<file path="src/rtl/spi_master.sv">
// SPI mode-0 master: byte stream in, serial frames out; tx_last ends a chip-select frame.
// Latency: first sck rise CS_SETUP+HALF_PERIOD clks after accept; rx_valid follows the 8th rise.
// Backpressure: one-entry holding buffer; tx_ready drops when it is full or once a last byte is taken.
module spi_master #(
  parameter int HALF_PERIOD = 4,
  parameter int CS_SETUP    = 2,
  parameter int CS_HOLD     = 2,
  parameter int CS_IDLE     = 2
) (
  input  logic       clk,
  input  logic       rst_n,
  output logic       sck,
  output logic       mosi,
  input  logic       miso,
  output logic       n_cs,
  input  logic [7:0] tx_data,
  input  logic       tx_valid,
  input  logic       tx_last,
  output logic       tx_ready,
  output logic [7:0] rx_data,
  output logic       rx_valid,
  output logic       busy
);

  typedef enum logic [2:0] {
    S_IDLE,
    S_SETUP,
    S_LOW,
    S_HIGH,
    S_HOLD,
    S_GAP
  } state_t;

  // Terminal counts for the shared 8-bit phase counter.
  localparam logic [7:0] HP_END    = 8'(HALF_PERIOD - 1);
  localparam logic [7:0] SETUP_END = 8'(CS_SETUP - 1);
  localparam logic [7:0] HOLD_END  = 8'(CS_HOLD - 1);
  localparam logic [7:0] IDLE_END  = 8'(CS_IDLE - 1);

  state_t      r_state;
  logic [7:0]  r_cnt;
  logic [2:0]  r_bit;
  logic [7:0]  r_shift_tx;
  logic [7:0]  r_shift_rx;
  logic        r_cur_last;   // byte on the wire closes the frame
  logic [7:0]  r_buf_dat;
  logic        r_buf_vld;
  logic        r_buf_last;
  logic        r_last_seen;  // some accepted byte of this frame carried tx_last
  logic        r_wait;       // byte boundary reached with nothing queued; sck parked low
  logic        r_sck;
  logic        r_mosi;
  logic        r_n_cs;
  logic        r_tx_ready;
  logic [7:0]  r_rx_data;
  logic        r_rx_valid;
  logic        r_busy;

  logic        w_accept;
  logic        w_hp_done;
  logic [7:0]  w_rx_next;

  assign w_accept  = tx_valid && r_tx_ready;
  assign w_hp_done = (r_cnt == HP_END);
  assign w_rx_next = {r_shift_rx[6:0], miso};

  assign sck      = r_sck;
  assign mosi     = r_mosi;
  assign n_cs     = r_n_cs;
  assign tx_ready = r_tx_ready;
  assign rx_data  = r_rx_data;
  assign rx_valid = r_rx_valid;
  assign busy     = r_busy;

  // Frame sequencer: chip-select timing, sck generation, shifting and the holding buffer.
  always_ff @(posedge clk) begin
    if (!rst_n) begin
      r_state     <= S_IDLE;
      r_cnt       <= 8'd0;
      r_bit       <= 3'd0;
      r_shift_tx  <= 8'd0;
      r_shift_rx  <= 8'd0;
      r_cur_last  <= 1'b0;
      r_buf_dat   <= 8'd0;
      r_buf_vld   <= 1'b0;
      r_buf_last  <= 1'b0;
      r_last_seen <= 1'b0;
      r_wait      <= 1'b0;
      r_sck       <= 1'b0;
      r_mosi      <= 1'b0;
      r_n_cs      <= 1'b1;
      r_tx_ready  <= 1'b0;
      r_rx_data   <= 8'd0;
      r_rx_valid  <= 1'b0;
      r_busy      <= 1'b0;
    end else begin
      r_rx_valid <= 1'b0;

      // Outside IDLE an accepted byte lands in the holding buffer; branches that
      // put it straight onto the wire override the buffer flags below.
      if (w_accept && (r_state != S_IDLE)) begin
        r_buf_dat   <= tx_data;
        r_buf_last  <= tx_last;
        r_buf_vld   <= 1'b1;
        r_tx_ready  <= 1'b0;
        r_last_seen <= r_last_seen | tx_last;
      end

      case (r_state)
        S_IDLE: begin
          r_tx_ready <= 1'b1;
          r_busy     <= 1'b0;
          if (w_accept) begin
            r_state     <= S_SETUP;
            r_n_cs      <= 1'b0;
            r_mosi      <= tx_data[7];
            r_shift_tx  <= tx_data;
            r_cur_last  <= tx_last;
            r_last_seen <= tx_last;
            r_tx_ready  <= !tx_last;
            r_busy      <= 1'b1;
            r_cnt       <= 8'd0;
            r_bit       <= 3'd0;
            r_wait      <= 1'b0;
          end
        end

        S_SETUP: begin
          if (r_cnt == SETUP_END) begin
            r_state <= S_LOW;
            r_cnt   <= 8'd0;
          end else begin
            r_cnt <= r_cnt + 8'd1;
          end
        end

        S_LOW: begin
          if (r_wait) begin
            // Late byte: load directly, then time a full low phase from the next cycle.
            if (w_accept) begin
              r_shift_tx  <= tx_data;
              r_mosi      <= tx_data[7];
              r_cur_last  <= tx_last;
              r_last_seen <= tx_last;
              r_buf_vld   <= 1'b0;
              r_tx_ready  <= !tx_last;
              r_wait      <= 1'b0;
              r_cnt       <= 8'd0;
            end
          end else if (w_hp_done) begin
            r_sck      <= 1'b1;
            r_state    <= S_HIGH;
            r_cnt      <= 8'd0;
            r_shift_rx <= w_rx_next;
            if (r_bit == 3'd7) begin
              r_rx_data  <= w_rx_next;
              r_rx_valid <= 1'b1;
            end
          end else begin
            r_cnt <= r_cnt + 8'd1;
          end
        end

        S_HIGH: begin
          if (w_hp_done) begin
            r_sck   <= 1'b0;
            r_cnt   <= 8'd0;
            r_bit   <= r_bit + 3'd1;
            r_state <= S_LOW;
            if (r_bit != 3'd7) begin
              r_mosi     <= r_shift_tx[6];
              r_shift_tx <= {r_shift_tx[6:0], 1'b0};
            end else if (r_cur_last) begin
              r_state <= S_HOLD;
            end else if (r_buf_vld) begin
              r_shift_tx <= r_buf_dat;
              r_mosi     <= r_buf_dat[7];
              r_cur_last <= r_buf_last;
              r_buf_vld  <= 1'b0;
              r_tx_ready <= !r_last_seen;
            end else if (w_accept) begin
              // Byte arriving exactly at the boundary goes straight onto the wire.
              r_shift_tx  <= tx_data;
              r_mosi      <= tx_data[7];
              r_cur_last  <= tx_last;
              r_last_seen <= tx_last;
              r_buf_vld   <= 1'b0;
              r_tx_ready  <= !tx_last;
            end else begin
              r_wait <= 1'b1;
            end
          end else begin
            r_cnt <= r_cnt + 8'd1;
          end
        end

        S_HOLD: begin
          r_tx_ready <= 1'b0;
          if (r_cnt == HOLD_END) begin
            r_n_cs  <= 1'b1;
            r_state <= S_GAP;
            r_cnt   <= 8'd0;
          end else begin
            r_cnt <= r_cnt + 8'd1;
          end
        end

        S_GAP: begin
          r_tx_ready <= 1'b0;
          if (r_cnt == IDLE_END) begin
            r_state     <= S_IDLE;
            r_tx_ready  <= 1'b1;
            r_last_seen <= 1'b0;
            r_busy      <= 1'b0;
            r_cnt       <= 8'd0;
          end else begin
            r_cnt <= r_cnt + 8'd1;
          end
        end

        default: begin
          r_state <= S_IDLE;
        end
      endcase
    end
  end

endmodule

</file>
<file path="config.mk">
export PLATFORM = ihp-sg13g2
export DESIGN_NAME = spi_master
export DESIGN_NICKNAME = d
export VERILOG_FILES = /design/src/rtl/spi_master.sv
export SDC_FILE = /design/constraint.sdc
export NUM_CORES = 1
export LEC_CHECK = 0
export ABC_AREA = 0
export BUFFER_PORTS_ARGS = -buffer_cell sg13g2_buf_2
export CAP_MARGIN = 10
export CORE_ASPECT_RATIO = 0.9
export CORE_UTILIZATION = 50
export CTS_CLUSTER_SIZE = 4
export DETAILED_ROUTE_END_ITERATION = 6
export GPL_ROUTABILITY_DRIVEN = 0
export PLACE_DENSITY = 0.74
export SYNTH_ARGS = -nofsm -noshare
export SYNTH_HDL_FRONTEND = slang
export SYNTH_SLANG_ARGS = --single-unit
</file>
<file path="constraint.sdc">
create_clock -name clk -period 1.99 [get_ports clk]
set_clock_uncertainty 0.1 [all_clocks]
set_input_delay 0.398 -clock clk [delete_from_list [all_inputs] [get_ports clk]]
set_output_delay 0.398 -clock clk [all_outputs]
set_load 0.02 [all_outputs]
</file>
Word-level counts from Yosys, hierarchy flattened
Cells that the tools add are included.
{ "totals": {"register_bits": 56, "latchBits": 0, "ramBits": 0, "romBits": 0, "in_bits": 13, "out_inout_bits": 14, "wordCells": 157, "memories": 0} }
{ "op_classes": {"n_addsub": 2, "multipliers": 0, "div": 0, "n_lt_le_gt_ge": 0, "eq_ne": 22, "n_shift": 0, "mux": 86, "bitwise": 5, "reduce_logical": 24} }
{ "ops": {"columns": ["cell", "count"], "rows": [
  ["$mux W8", 10],
  ["$mux W1", 52],
  ["$mux W3", 11],
  ["$pmux W8 S4", 1],
  ["$ne A2 B2 Y1 const B", 12],
  ["$pmux W8 S3", 1],
  ["$pmux W3 S6", 1],
  ["$reduce_and A4 Y1", 4],
  ["$reduce_and A7 Y1", 2],
  ["$eq A3 B3 Y1 const B", 3],
  ["$pmux W1 S3", 3],
  ["$reduce_and A3 Y1", 3],
  ["$add A8 B1 Y8 const B", 1],
  ["$eq A8 B1 Y1 const B", 1],
  ["$eq A8 B2 Y1 const B", 1],
  ["$pmux W1 S2", 4],
  ["$reduce_bool A2 Y1", 4],
  ["$eq A3 B2 Y1 const B", 2],
  ["$ne A3 B3 Y1 const B", 2],
  ["$pmux W3 S2", 1],
  ["$reduce_bool A3 Y1", 2],
  ["$pmux W1 S5", 1],
  ["$not A1 Y1", 4],
  ["$pmux W1 S4", 1],
  ["10 further kinds", 12]
]} }

Longest topological paths before layout
Gate-level depths: netlist (run 1).
{ "depth": {"word_depth": 9, "depth_mapped": 8} }

Worst setup path after synthesis (run 1)
OpenSTA, ideal clock, no wires.
{ "synth_path": {"path_kind": "register to register", "start": "register r_cnt[2]", "end": "register r_rx_data[7], in the netlist rx_data[7]", "setup_ns": 0.126, "t_arrival_ns": 1.057, "t_required_ns": 1.764, "slack_ns": 0.707, "path_stages_with_launch": 7, "period_less_slack_ns": 1.283, "cell_sequence": "dfrbpq_1 nor4_2 nand2_2 nor3_2 buf_8 nand2b_1 a21oi_2"} }
{ "synth_via": {"elab_chain_len": 2} }
{ "synth_lines": {"columns": ["element", "line", "text"], "rows": [
  ["from (decl)", "41", "logic [7:0] r_cnt;"],
  ["from (signal assigned)", "133", "r_cnt <= r_cnt + 8'd1;"],
  ["from (signal assigned)", "160", "r_cnt <= r_cnt + 8'd1;"],
  ["from (signal assigned)", "193", "r_cnt <= r_cnt + 8'd1;"],
  ["$eq A8 B2 Y1", "64", "assign w_hp_done = (r_cnt == HP_END);"],
  ["$reduce_and A4 Y1 (no line)", null, null],
  ["to (signal assigned)", "156", "r_rx_data <= w_rx_next;"],
  ["to (decl)", "55", "logic [7:0] r_rx_data;"]
]} }
Every way passes these cells.
A chain may end at the register's enable or synchronous reset.

Worst setup path in the final report (run 1)
{ "layout_path": {"start": "register r_state[1]", "end": "register r_shift_rx[4]"} }
{ "layout_via": {"elab_chain_len": 2} }
{ "layout_lines": {"columns": ["element", "line", "text"], "rows": [
  ["from (decl)", "40", "state_t r_state;"],
  ["from (signal assigned)", "78", "r_state <= S_IDLE;"],
  ["from (signal assigned)", "114", "r_state <= S_SETUP;"],
  ["from (signal assigned)", "130", "r_state <= S_LOW;"],
  ["$eq A3 B2 Y1", "109", "case (r_state)"],
  ["$reduce_and A3 Y1 (no line)", null, null],
  ["to (signal assigned)", "154", "r_shift_rx <= w_rx_next;"],
  ["to (decl)", "44", "logic [7:0] r_shift_rx;"]
]} }
Every way passes these cells.

==> results of run 1 <==
## placed cells by master, fill, tap and decap left out
cell type        Yosys  layout
sg13g2_nand2_2       2       2
sg13g2_or4_1         2       2
sg13g2_and3_1        4       4
sg13g2_a21oi_2       1       1
sg13g2_a21oi_1      53      53
sg13g2_inv_1        10      11
sg13g2_xor2_1        2       2
sg13g2_or3_1         2       2
sg13g2_nand2b_1     14      14
sg13g2_tiehi         1      55
sg13g2_nand3_1      12      12
sg13g2_a221oi_1      4       4
sg13g2_nor4_2        2       2
sg13g2_dfrbpq_1     55      55
sg13g2_and4_2        1       1
sg13g2_nor2_1       14      14
sg13g2_and2_1       13      13
sg13g2_a22oi_1      14      14
sg13g2_o21ai_1      41      41
sg13g2_buf_1        13      29
sg13g2_nand2_1      45      45
sg13g2_nor2_2        3       3
sg13g2_nor3_2        1       1
sg13g2_a21o_1        3       3
sg13g2_nand3b_1      4       4
sg13g2_nor4_1        2       2
sg13g2_buf_4         2       9
sg13g2_nor3_1        6       6
sg13g2_nor2b_1       7       7
sg13g2_or2_1         4       4
sg13g2_buf_2         3      26
sg13g2_nand4_1       6       6
sg13g2_mux2_1        9       9
## power breakdown
part	total (mW)	switching [mW]	internal, mW
logic	0.127	0.0828	0.0438
registers	1.52	0.00957	1.51
clock network	0.397	0.228	0.168
total	2.04	0.321	1.72
## worst paths after layout
kind	startpoint	to	slack, ps	cells past startpoint
setup / recovery	r_state[1]$_SDFFE_PN0P_	r_shift_rx[4]$_SDFFE_PN0P_	330	8
setup reg to reg	r_state[1]$_SDFFE_PN0P_	r_shift_rx[4]$_SDFFE_PN0P_	330	8
hold / removal	r_shift_rx[6]$_SDFFE_PN0P_	rx_data[7]$_SDFFE_PN0P_	200	2
hold reg to reg	r_shift_rx[6]$_SDFFE_PN0P_	rx_data[7]$_SDFFE_PN0P_	200	2
## critical path, cell delays in order (launching register included)
cell,delay (ps)
sg13g2_dfrbpq_1,200
sg13g2_buf_1,170
sg13g2_buf_1,180
sg13g2_nor2b_1,170
sg13g2_nand3_1,170
sg13g2_buf_1,190
sg13g2_nor2_2,180
sg13g2_nand2_1,90
sg13g2_a21oi_1,80
## cell type report
type	instances	area, sq um
clock inverter	1	5.443
inverter	10	54.43
sequential	55	2694
tie	55	399.2
clock buffer	9	130.6
multi-input combinational	271	2618
fill	623	4502
timing repair buffer	55	446.3
## stage by stage
step / hold slack (ps) / utilization, % / total power [mW]
finish: 204.2 / 58.51 / 2.043
CTS: 204.1 / 58.51 / 2.059
global placement: 190.3 / 57.26 / 1.664
detailed placement: 187.7 / 57.26 / 1.666
global route: 208.1 / 58.51 / 2.116
floorplan: 176.0 / - / 1.626
## kinds of logic (layout without fill, tap and decap cells)
| family | count (synthesis) | in the layout |
|---|---|---|
| mux | 9 | 9 |
| xor+xnor | 2 | 2 |
| buf+inv | 29 | 75 |
| flops | 55 | 55 |
| other cells | 1 | 55 |
| compound gates | 116 | 116 |
| simple gates | 144 | 144 |
## per-layer routing
layer	track usage (%)	share of wire (%)	wire [um]
Metal3	10.63	44	4236
Metal5	0	0.16	15
Metal4	0	3.3	314
Metal2	18.19	52	4988
## registers in the layout, summed over array words and instances, names as in the netlist, 3 cells and up
| name | flops |
|---|---|
| r_shift_tx | 7 |
| r_buf_dat | 8 |
| r_cnt | 8 |
| r_shift_rx | 7 |
| r_state | 3 |
| rx_data | 8 |
| r_bit | 3 |
==> out/summary.txt, run 1 <==
SYNTH
----------------------------------------------------------------------------------------------------
Portion of synthesized cell area occupied by the leading cell type                            48.57%
Commonest cells post-synth                                                              sg13g2_dfrbpq_1 (55), sg13g2_a21oi_1 (53), sg13g2_nand2_1 (45), sg13g2_o21ai_1 (41)
Post-synthesis sequential element count                                                           55
Share of synthesized area spent on multiplexers                                               2.943%
Synth Warn #                                                                                       1
Post-synthesis sequential area ratio                                                          48.57%
Leading cell type by number of instances after synthesis                                sg13g2_dfrbpq_1
Total standard cell area after synthesis                                                  5548 sq um
Post-synthesis instance total                                                                    356
Cell accounting for the most synthesized area                                           sg13g2_dfrbpq_1
Complex-gate fraction of the synthesized area                                                 20.10%
XOR/XNOR Fraction of Synth Area                                                              0.5233%
Largest family of logic cells by synthesized area                                       simple AND/OR/NAND/NOR gates
Per-instance average area after synthesis                                                15.59 sq um
Unique cell type count in the Yosys netlist                                                       34
Dominant synthesized flop cell                                                          sg13g2_dfrbpq_1
Area fraction in and, or, nand and nor cells after synthesis                                  23.61%
Main area contributors after synthesis                                                  sg13g2_dfrbpq_1 (49%), sg13g2_a21oi_1 (8.7%), sg13g2_o21ai_1 (6.7%), sg13g2_nand2_1 (5.9%), sg13g2_mux2_1 (2.9%)

WORST SETUP PATH
----------------------------------------------------------------------------------------------------
Type of element launching the critical path                                                flip-flop
Category of the critical setup timing path                                                   reg2reg
Worst Path Arrival                                                                           1670 ps
Data required time of the critical path                                                      2000 ps
Crit end category                                                                          flip-flop
Maximum fanout count along the critical path                                                       8

DIE
----------------------------------------------------------------------------------------------------
Standard-cell row count                                                                           26
Core area                                                                                10850 sq um
Boundary Pins                                                                                     27
Horiz. Die Dim                                                                              146.0 um
Die ar.                                                                                  19710 sq um
Initial standard-cell utilization of the core                                                 51.14%
Die height                                                                                  134.9 um
Tapcell Cnt                                                                                        0

CLOCKING
----------------------------------------------------------------------------------------------------
Clock-pin slew reported for the worst setup and hold paths after clock tree synthesis          50 ps
Worst skew pair latency                                                                       240 ps
Clock tree from TritonCTS                                                                       done
Root cell of the clock tree                                                             sg13g2_buf_4
Number of buffers on the longest clock path                                                        2
Total CTS buffers                                                                                  9
H-tree depth reported by CTS                                                                       3
Number of hold buffers added after CTS                                                             0
Post_cts resized                                                                                   0
Setup repair bufs after CTS                                                                        0
Number of clock sinks                                                                             55

PLACED DESIGN
----------------------------------------------------------------------------------------------------
Instance area after placement                                                             6213 sq um
Number of port buffers                                                                            26
Post-Place Worst Slack                                                                      367.6 ps
Count of placed standard cells including taps                                                    446
Estimated wirelength of the detail-placed design                                            7.432 mm

FINAL LAYOUT
----------------------------------------------------------------------------------------------------
Proportion of layout cells with a drive suffix above 1                                        9.868%
Final cell count without fillers                                                                 456
Layout net count                                                                                 470
Area grow syn2layout                                                                          14.42%
Antenna diode instance count                                                                       0
Post-route cell area                                                                      6349 sq um

OUTCOME
----------------------------------------------------------------------------------------------------
Run status                                                                              finished clean

DRT
----------------------------------------------------------------------------------------------------
Post-route ant nets                                                                                0
Final routed wirelength across all metal layers                                             9.555 mm
Final routed DRC violation total                                                                   0
Vias per Instance                                                                              5.961
DRC violation total after the first TritonRoute iteration                                        204
Routed length per instance                                                                  20.95 um
Via count of the routed design                                                                  2718
Detailed Routing Iterations Pass 1                                                                 4

GLOBAL ROUTE
----------------------------------------------------------------------------------------------------
Wire length of the first global-routing pass                                                15.67 mm
Total global routing track utilization                                                        6.938%
Global route total overflow                                                                        0
Maximum number of pins on one net before global-route repair                                       9
Number of antenna violations at the first check in global routing                                  0
Number of global-route vias before repair                                                       2632

TIMING
----------------------------------------------------------------------------------------------------
Fin crit share                                                                                83.57%
Fin Setup TNS                                                                                   0 ps
Final worst setup slack                                                                     327.0 ps
Period minus WS final                                                                        1663 ps
Final number of max-transition violations                                                          0
Timing-limited maximum frequency                                                           601.3 MHz
Worst max-slew margin expressed relative to the limit                                         80.22%
Hold Violations, Final                                                                             0
RSZ-0062 raised after global routing                                                           false
Worst Max-Slew Pin Slew                                                                     495.9 ps
Max-fanout violation count                                                                         0
# setup viols final                                                                                0

POWER AND IR DROP
----------------------------------------------------------------------------------------------------
Peak ir drop on the vdd network                                                           0.002957 V
Leakage                                                                                     299.7 nW
Total power divided by cell area                                                        321.9 nW/um^2

JOB
----------------------------------------------------------------------------------------------------
Number of max-capacitance violations reported                                                      0

WORST HOLD PATH
----------------------------------------------------------------------------------------------------
Class of the worst hold path                                                                 reg2reg

(Power assumes the default switching activity.)
==> run 2: changes to the inputs <==
- PLACE_DENSITY: 0.74 -> 0.77
- clock period: 1.99 -> 1.49 ns (I/O delays scaled with it)
==> out/summary.txt, run 2 (same netlist as run 1, synthesis figures left out) <==
DIE
----------------------------------------------------------------------------------------------------
Core area                                                                                10850 sq um
Die ar.                                                                                  19710 sq um
Horiz. Die Dim                                                                              146.0 um
Standard-cell row count                                                                           26
Tapcell Cnt                                                                                        0
Initial standard-cell utilization of the core                                                 51.14%
Die height                                                                                  134.9 um
Boundary Pins                                                                                     27

DRT
----------------------------------------------------------------------------------------------------
Via count of the routed design                                                                  2797
Final routed wirelength across all metal layers                                             10.01 mm
DRC violation total after the first TritonRoute iteration                                        201
Detailed Routing Iterations Pass 1                                                                 4
Vias per Instance                                                                              6.015
Post-route ant nets                                                                                0
Routed length per instance                                                                  21.52 um
Final routed DRC violation total                                                                   0

TIMING
----------------------------------------------------------------------------------------------------
Period minus WS final                                                                        1379 ps
Final worst setup slack                                                                     111.0 ps
RSZ-0062 raised after global routing                                                           false
Worst max-slew margin expressed relative to the limit                                         87.78%
Final number of max-transition violations                                                          0
Timing-limited maximum frequency                                                           725.2 MHz
Fin crit share                                                                                92.55%
Hold Violations, Final                                                                             0
Fin Setup TNS                                                                                   0 ps
# setup viols final                                                                                0
Worst Max-Slew Pin Slew                                                                     306.3 ps
Max-fanout violation count                                                                         0

PLACED DESIGN
----------------------------------------------------------------------------------------------------
Estimated wirelength of the detail-placed design                                            7.672 mm
Post-Place Worst Slack                                                                      81.36 ps
Number of port buffers                                                                            26

WORST SETUP PATH
----------------------------------------------------------------------------------------------------
Type of element launching the critical path                                                flip-flop
Maximum fanout count along the critical path                                                       8
Logic depth of the worst register-to-register path                                                 6
Master of the slowest instance on the critical path                                     sg13g2_dfrbpq_1
Critical Path Max Stage Delay                                                                 270 ps
Category of the critical setup timing path                                                   reg2reg
Worst Path Arrival                                                                           1380 ps
Crit end category                                                                          flip-flop
Data required time of the critical path                                                      1500 ps
Ordered cell list for the critical path                                                 nor2b_1 > nand3_1 > buf_1 > nor2_2 > nand2_1 > a21oi_1

GLOBAL ROUTE
----------------------------------------------------------------------------------------------------
Wire length of the first global-routing pass                                                16.86 mm
Global route total overflow                                                                        0
Number of antenna violations at the first check in global routing                                  0
Total global routing track utilization                                                        7.349%
Maximum number of pins on one net before global-route repair                                       9
Number of global-route vias before repair                                                       2792

CLOCKING
----------------------------------------------------------------------------------------------------
Root cell of the clock tree                                                             sg13g2_buf_4
Number of clock sinks                                                                             55
Total CTS buffers                                                                                  9
Clock tree from TritonCTS                                                                       done
Clock-pin slew reported for the worst setup and hold paths after clock tree synthesis          50 ps
H-tree depth reported by CTS                                                                       3
Number of hold buffers added after CTS                                                             0
Number of buffers on the longest clock path                                                        2
Worst skew pair latency                                                                       240 ps

FINAL LAYOUT
----------------------------------------------------------------------------------------------------
Area grow syn2layout                                                                          16.71%
Top library cells by usage in the layout, fill and taps aside                           sg13g2_dfrbpq_1 (55), sg13g2_tiehi (55), sg13g2_a21oi_1 (51)
Antenna diode instance count                                                                       0
Filler Cell Count                                                                                611
Area of combinational cells with multiple inputs                                          2629 sq um
Layout net count                                                                                 479
Sequential cell area                                                                      2694 sq um
Proportion of layout cells with a drive suffix above 1                                        12.04%

OUTCOME
----------------------------------------------------------------------------------------------------
Run status                                                                              finished clean

POWER AND IR DROP
----------------------------------------------------------------------------------------------------
Leakage                                                                                     293.6 nW
Peak ir drop on the vdd network                                                           0.003264 V
Total power divided by cell area                                                        423.9 nW/um^2

JOB
----------------------------------------------------------------------------------------------------
Number of max-capacitance violations reported                                                      0

WORST HOLD PATH
----------------------------------------------------------------------------------------------------
Worst hold stages                                                                                  3
Class of the worst hold path                                                                  in2reg

[run 2: cell count changes in the layout (fill, tap and decap cells not counted)]
| cell | delta |
|---|---|
| sg13g2_a21oi_2 | +2 |
| sg13g2_a21oi_1 | -2 |
| sg13g2_buf_4 | +1 |
| sg13g2_buf_2 | +6 |
| sg13g2_buf_8 | +2 |
[run 2: critical path: cells and delay by family, from the launching register on]
| family | cells | cell delay, ps |
|---|---|---|
| buffers and inverters | 1 | 190 |
| AO/OA/AOI/OAI | 1 | 80 |
| flip-flops | 1 | 270 |
| AND/OR/NAND/NOR | 4 | 610 |
[run 2: worst paths after layout]
path                                              endpoint                       start  slack (ps)
worst max register to register  r_shift_rx[4]$_SDFFE_PN0P_     r_state[1]$_SDFFE_PN0P_         110
worst min register to register  r_shift_rx[5]$_SDFFE_PN0P_  r_shift_rx[4]$_SDFFE_PN0P_         210
worst max-delay path            r_shift_rx[4]$_SDFFE_PN0P_     r_state[1]$_SDFFE_PN0P_         110
worst min-delay path             r_buf_dat[2]$_SDFFE_PN0P_                  tx_data[2]         140
[run 2: report_power, final]
group / internal (mW) / total (mW) / switching [mW]
Clock: 0.225 / 0.538 / 0.313
Combinational: 0.0643 / 0.179 / 0.114
Sequential: 2.02 / 2.03 / 0.0121
Total: 2.31 / 2.74 / 0.439
[run 2: layout make-up]
class	count	share of cell area, %
timing repair buffer	64	8.686
sequential	55	41.61
multi-input combinational	271	40.60
clock buffer	9	2.017
tie	55	6.164
clock inverter	1	0.08406
inverter	10	0.8406
[run 2: stage by stage]
| stage | hold slack (ps) | instances | utilization, % | power [mW] | cell area (sq um) |
|---|---|---|---|---|---|
| 2_1_floorplan | 176.0 | 410 | - | 2.172 | 5940 |
| 3_3_place_gp | 184.6 | 451 | 57.89 | 2.229 | 6281 |
| 3_5_place_dp | 197.1 | 451 | 57.89 | 2.231 | 6281 |
| 4_1_cts | 119.7 | 461 | 59.15 | 2.761 | 6418 |
| 5_1_grt | 116.9 | 465 | 59.68 | 2.847 | 6476 |
| 6_report | 135.3 | 465 | 59.68 | 2.745 | 6476 |
[run 2: repair_timing]
item | CTS | global route
setup buffers | 0 | 4
resized for setup | 0 | 3
setup endpoints to repair | 0 | 13
hold endpoints to repair | 0 | 0
[run 2: layer usage]
| layer | track usage (%) | routed length, um | part of all wire, % |
|---|---|---|---|
| Metal5 | 0 | 0 | 0 |
| Metal4 | 0 | 244 | 2.4 |
| Metal3 | 10.63 | 4154 | 42 |
| Metal2 | 20.13 | 5605 | 56 |
==> run 3: changes to the inputs <==
- PLACE_DENSITY: 0.77 -> 0.74
- RECOVER_POWER: not set -> 50
- TNS_END_PERCENT: not set -> 100
- clock period: 1.49 -> 1.75 ns (I/O delays scaled with it)
==> out/summary.txt, run 3 (same netlist as run 1, synthesis figures left out) <==
DRT
----------------------------------------------------------------------------------------------------
Detailed Routing Iterations Pass 1                                                                 4
Final routed DRC violation total                                                                   0
Routed length per instance                                                                  21.58 um
DRC violation total after the first TritonRoute iteration                                        205
Post-route ant nets                                                                                0
Vias per Instance                                                                              5.928
Final routed wirelength across all metal layers                                             9.885 mm
Via count of the routed design                                                                  2715

CLOCKING
----------------------------------------------------------------------------------------------------
Clock tree from TritonCTS                                                                       done
Clock-pin slew reported for the worst setup and hold paths after clock tree synthesis          60 ps
Worst skew pair latency                                                                       240 ps
Root cell of the clock tree                                                             sg13g2_buf_4
Total CTS buffers                                                                                  9
Post_cts resized                                                                                   0
Number of clock sinks                                                                             55
Number of buffers on the longest clock path                                                        2
Setup repair bufs after CTS                                                                        0
Number of hold buffers added after CTS                                                             0
H-tree depth reported by CTS                                                                       3

TIMING
----------------------------------------------------------------------------------------------------
RSZ-0062 raised after global routing                                                           false
Fin crit share                                                                                88.76%
Timing-limited maximum frequency                                                           643.8 MHz
Period minus WS final                                                                        1553 ps
Max-fanout violation count                                                                         0
Fin Setup TNS                                                                                   0 ps
Worst max-slew margin expressed relative to the limit                                         79.60%
Hold Violations, Final                                                                             0
Worst Max-Slew Pin Slew                                                                     511.6 ps
Final number of max-transition violations                                                          0
# setup viols final                                                                                0
Final worst setup slack                                                                     196.8 ps

DIE
----------------------------------------------------------------------------------------------------
Horiz. Die Dim                                                                              146.0 um
Die height                                                                                  134.9 um
Standard-cell row count                                                                           26
Boundary Pins                                                                                     27
Core area                                                                                10850 sq um
Initial standard-cell utilization of the core                                                 51.14%
Die ar.                                                                                  19710 sq um
Tapcell Cnt                                                                                        0

POWER AND IR DROP
----------------------------------------------------------------------------------------------------
Switch Pwr                                                                                  370.1 uW
Leakage                                                                                     301.1 nW
Clk network pwr share                                                                          19.6%
Seq pwr share                                                                                  74.2%
Combinational share of power                                                                    6.1%
Peak ir drop on the vdd network                                                           0.004814 V
Total power divided by cell area                                                        367.2 nW/um^2
Int Power                                                                                   1.957 mW
Net switching fraction of the power                                                           15.91%

GLOBAL ROUTE
----------------------------------------------------------------------------------------------------
Number of antenna violations at the first check in global routing                                  0
Global route total overflow                                                                        0
Wire length of the first global-routing pass                                                16.88 mm
Number of global-route vias before repair                                                       2827
Total global routing track utilization                                                        7.328%
Maximum number of pins on one net before global-route repair                                       9

WORST HOLD PATH
----------------------------------------------------------------------------------------------------
Worst hold stages                                                                                  3
Class of the worst hold path                                                                  in2reg

PLACED DESIGN
----------------------------------------------------------------------------------------------------
Number of port buffers                                                                            26
Post-Place Worst Slack                                                                      220.9 ps
Estimated wirelength of the detail-placed design                                            7.733 mm

WORST SETUP PATH
----------------------------------------------------------------------------------------------------
Type of element launching the critical path                                                flip-flop
Category of the critical setup timing path                                                   reg2reg
Worst Path Arrival                                                                           1570 ps
Maximum fanout count along the critical path                                                       8
Logic depth of the worst register-to-register path                                                 6
Crit end category                                                                          flip-flop
Data required time of the critical path                                                      1770 ps

FINAL LAYOUT
----------------------------------------------------------------------------------------------------
Antenna diode instance count                                                                       0
Proportion of layout cells with a drive suffix above 1                                        6.769%
Area grow syn2layout                                                                          14.23%
Core occupancy in the finished layout                                                         58.41%
Top library cells by usage in the layout, fill and taps aside                           sg13g2_dfrbpq_1 (55), sg13g2_tiehi (55), sg13g2_a21oi_1 (53)
Layout net count                                                                                 472
Filler Cell Count                                                                                616

OUTCOME
----------------------------------------------------------------------------------------------------
Run status                                                                              finished clean

JOB
----------------------------------------------------------------------------------------------------
Number of max-capacitance violations reported                                                      0

run 3: changes by cell type in the layout (fill, tap and decap cells not counted), sizes merged:
cell  before  now
buf       73   66
run 3: routing by layer:
metal / GRT usage (%) / wire length, um / share of wire, %
Metal2: 19.14 / 5352 / 54
Metal3: 11.28 / 4301 / 44
Metal4: 0 / 231 / 2.3
Metal5: 0 / 0 / 0
run 3: stage by stage:
step / instance area, sq um / cells / hold slack, ps / total power [mW]
3_5_place_dp: 6227 / 448 / 192.7 / 1.895
4_1_cts: 6363 / 458 / 178.6 / 2.341
2_1_floorplan: 5940 / 410 / 176.0 / 1.849
5_1_grt: 6338 / 458 / 175.4 / 2.408
3_3_place_gp: 6227 / 448 / 187.8 / 1.892
6_report: 6338 / 458 / 191.9 / 2.327
run 3: power groups by stage:
| stage | registers, mW | logic (mW) | clock network (mW) |
|---|---|---|---|
| global route | 1.73 | 0.163 | 0.520 |
| detailed placement | 1.75 | 0.142 | 0 |
| global placement | 1.75 | 0.140 | 0 |
| finish | 1.73 | 0.143 | 0.457 |
| CTS | 1.73 | 0.143 | 0.472 |
| floorplan | 1.75 | 0.0960 | 0 |
run 3: worst paths after layout:
path                                              start                    endpoint  slack (ps)
worst min-delay path                         tx_data[2]   r_buf_dat[2]$_SDFFE_PN0P_         190
worst min register to register  rx_data[0]$_SDFFE_PN0P_     rx_data[0]$_SDFFE_PN0P_         210
worst max-delay path            r_state[0]$_SDFFE_PN0P_  r_shift_tx[4]$_SDFFE_PN0P_         200
worst max register to register  r_state[0]$_SDFFE_PN0P_  r_shift_tx[4]$_SDFFE_PN0P_         200
run 3: layout make-up:
type                    instances  area, sq um  area share [%]
clock inverters                 1        5.443         0.08589
clock buffers                   9        130.6           2.061
tie cells                      55        399.2           6.298
flip-flops and latches         55         2694           42.51
repair buffers                 57        435.5           6.871
multi-input cells             271         2618           41.31
inverters                      10        54.43          0.8589
run 3: critical path: stages (launching register included):
cell and delay, ps:
sg13g2_dfrbpq_1 280, sg13g2_buf_1 180, sg13g2_buf_1 130, sg13g2_and2_1 130, sg13g2_a21oi_1 120, sg13g2_o21ai_1 240, sg13g2_mux2_1 260
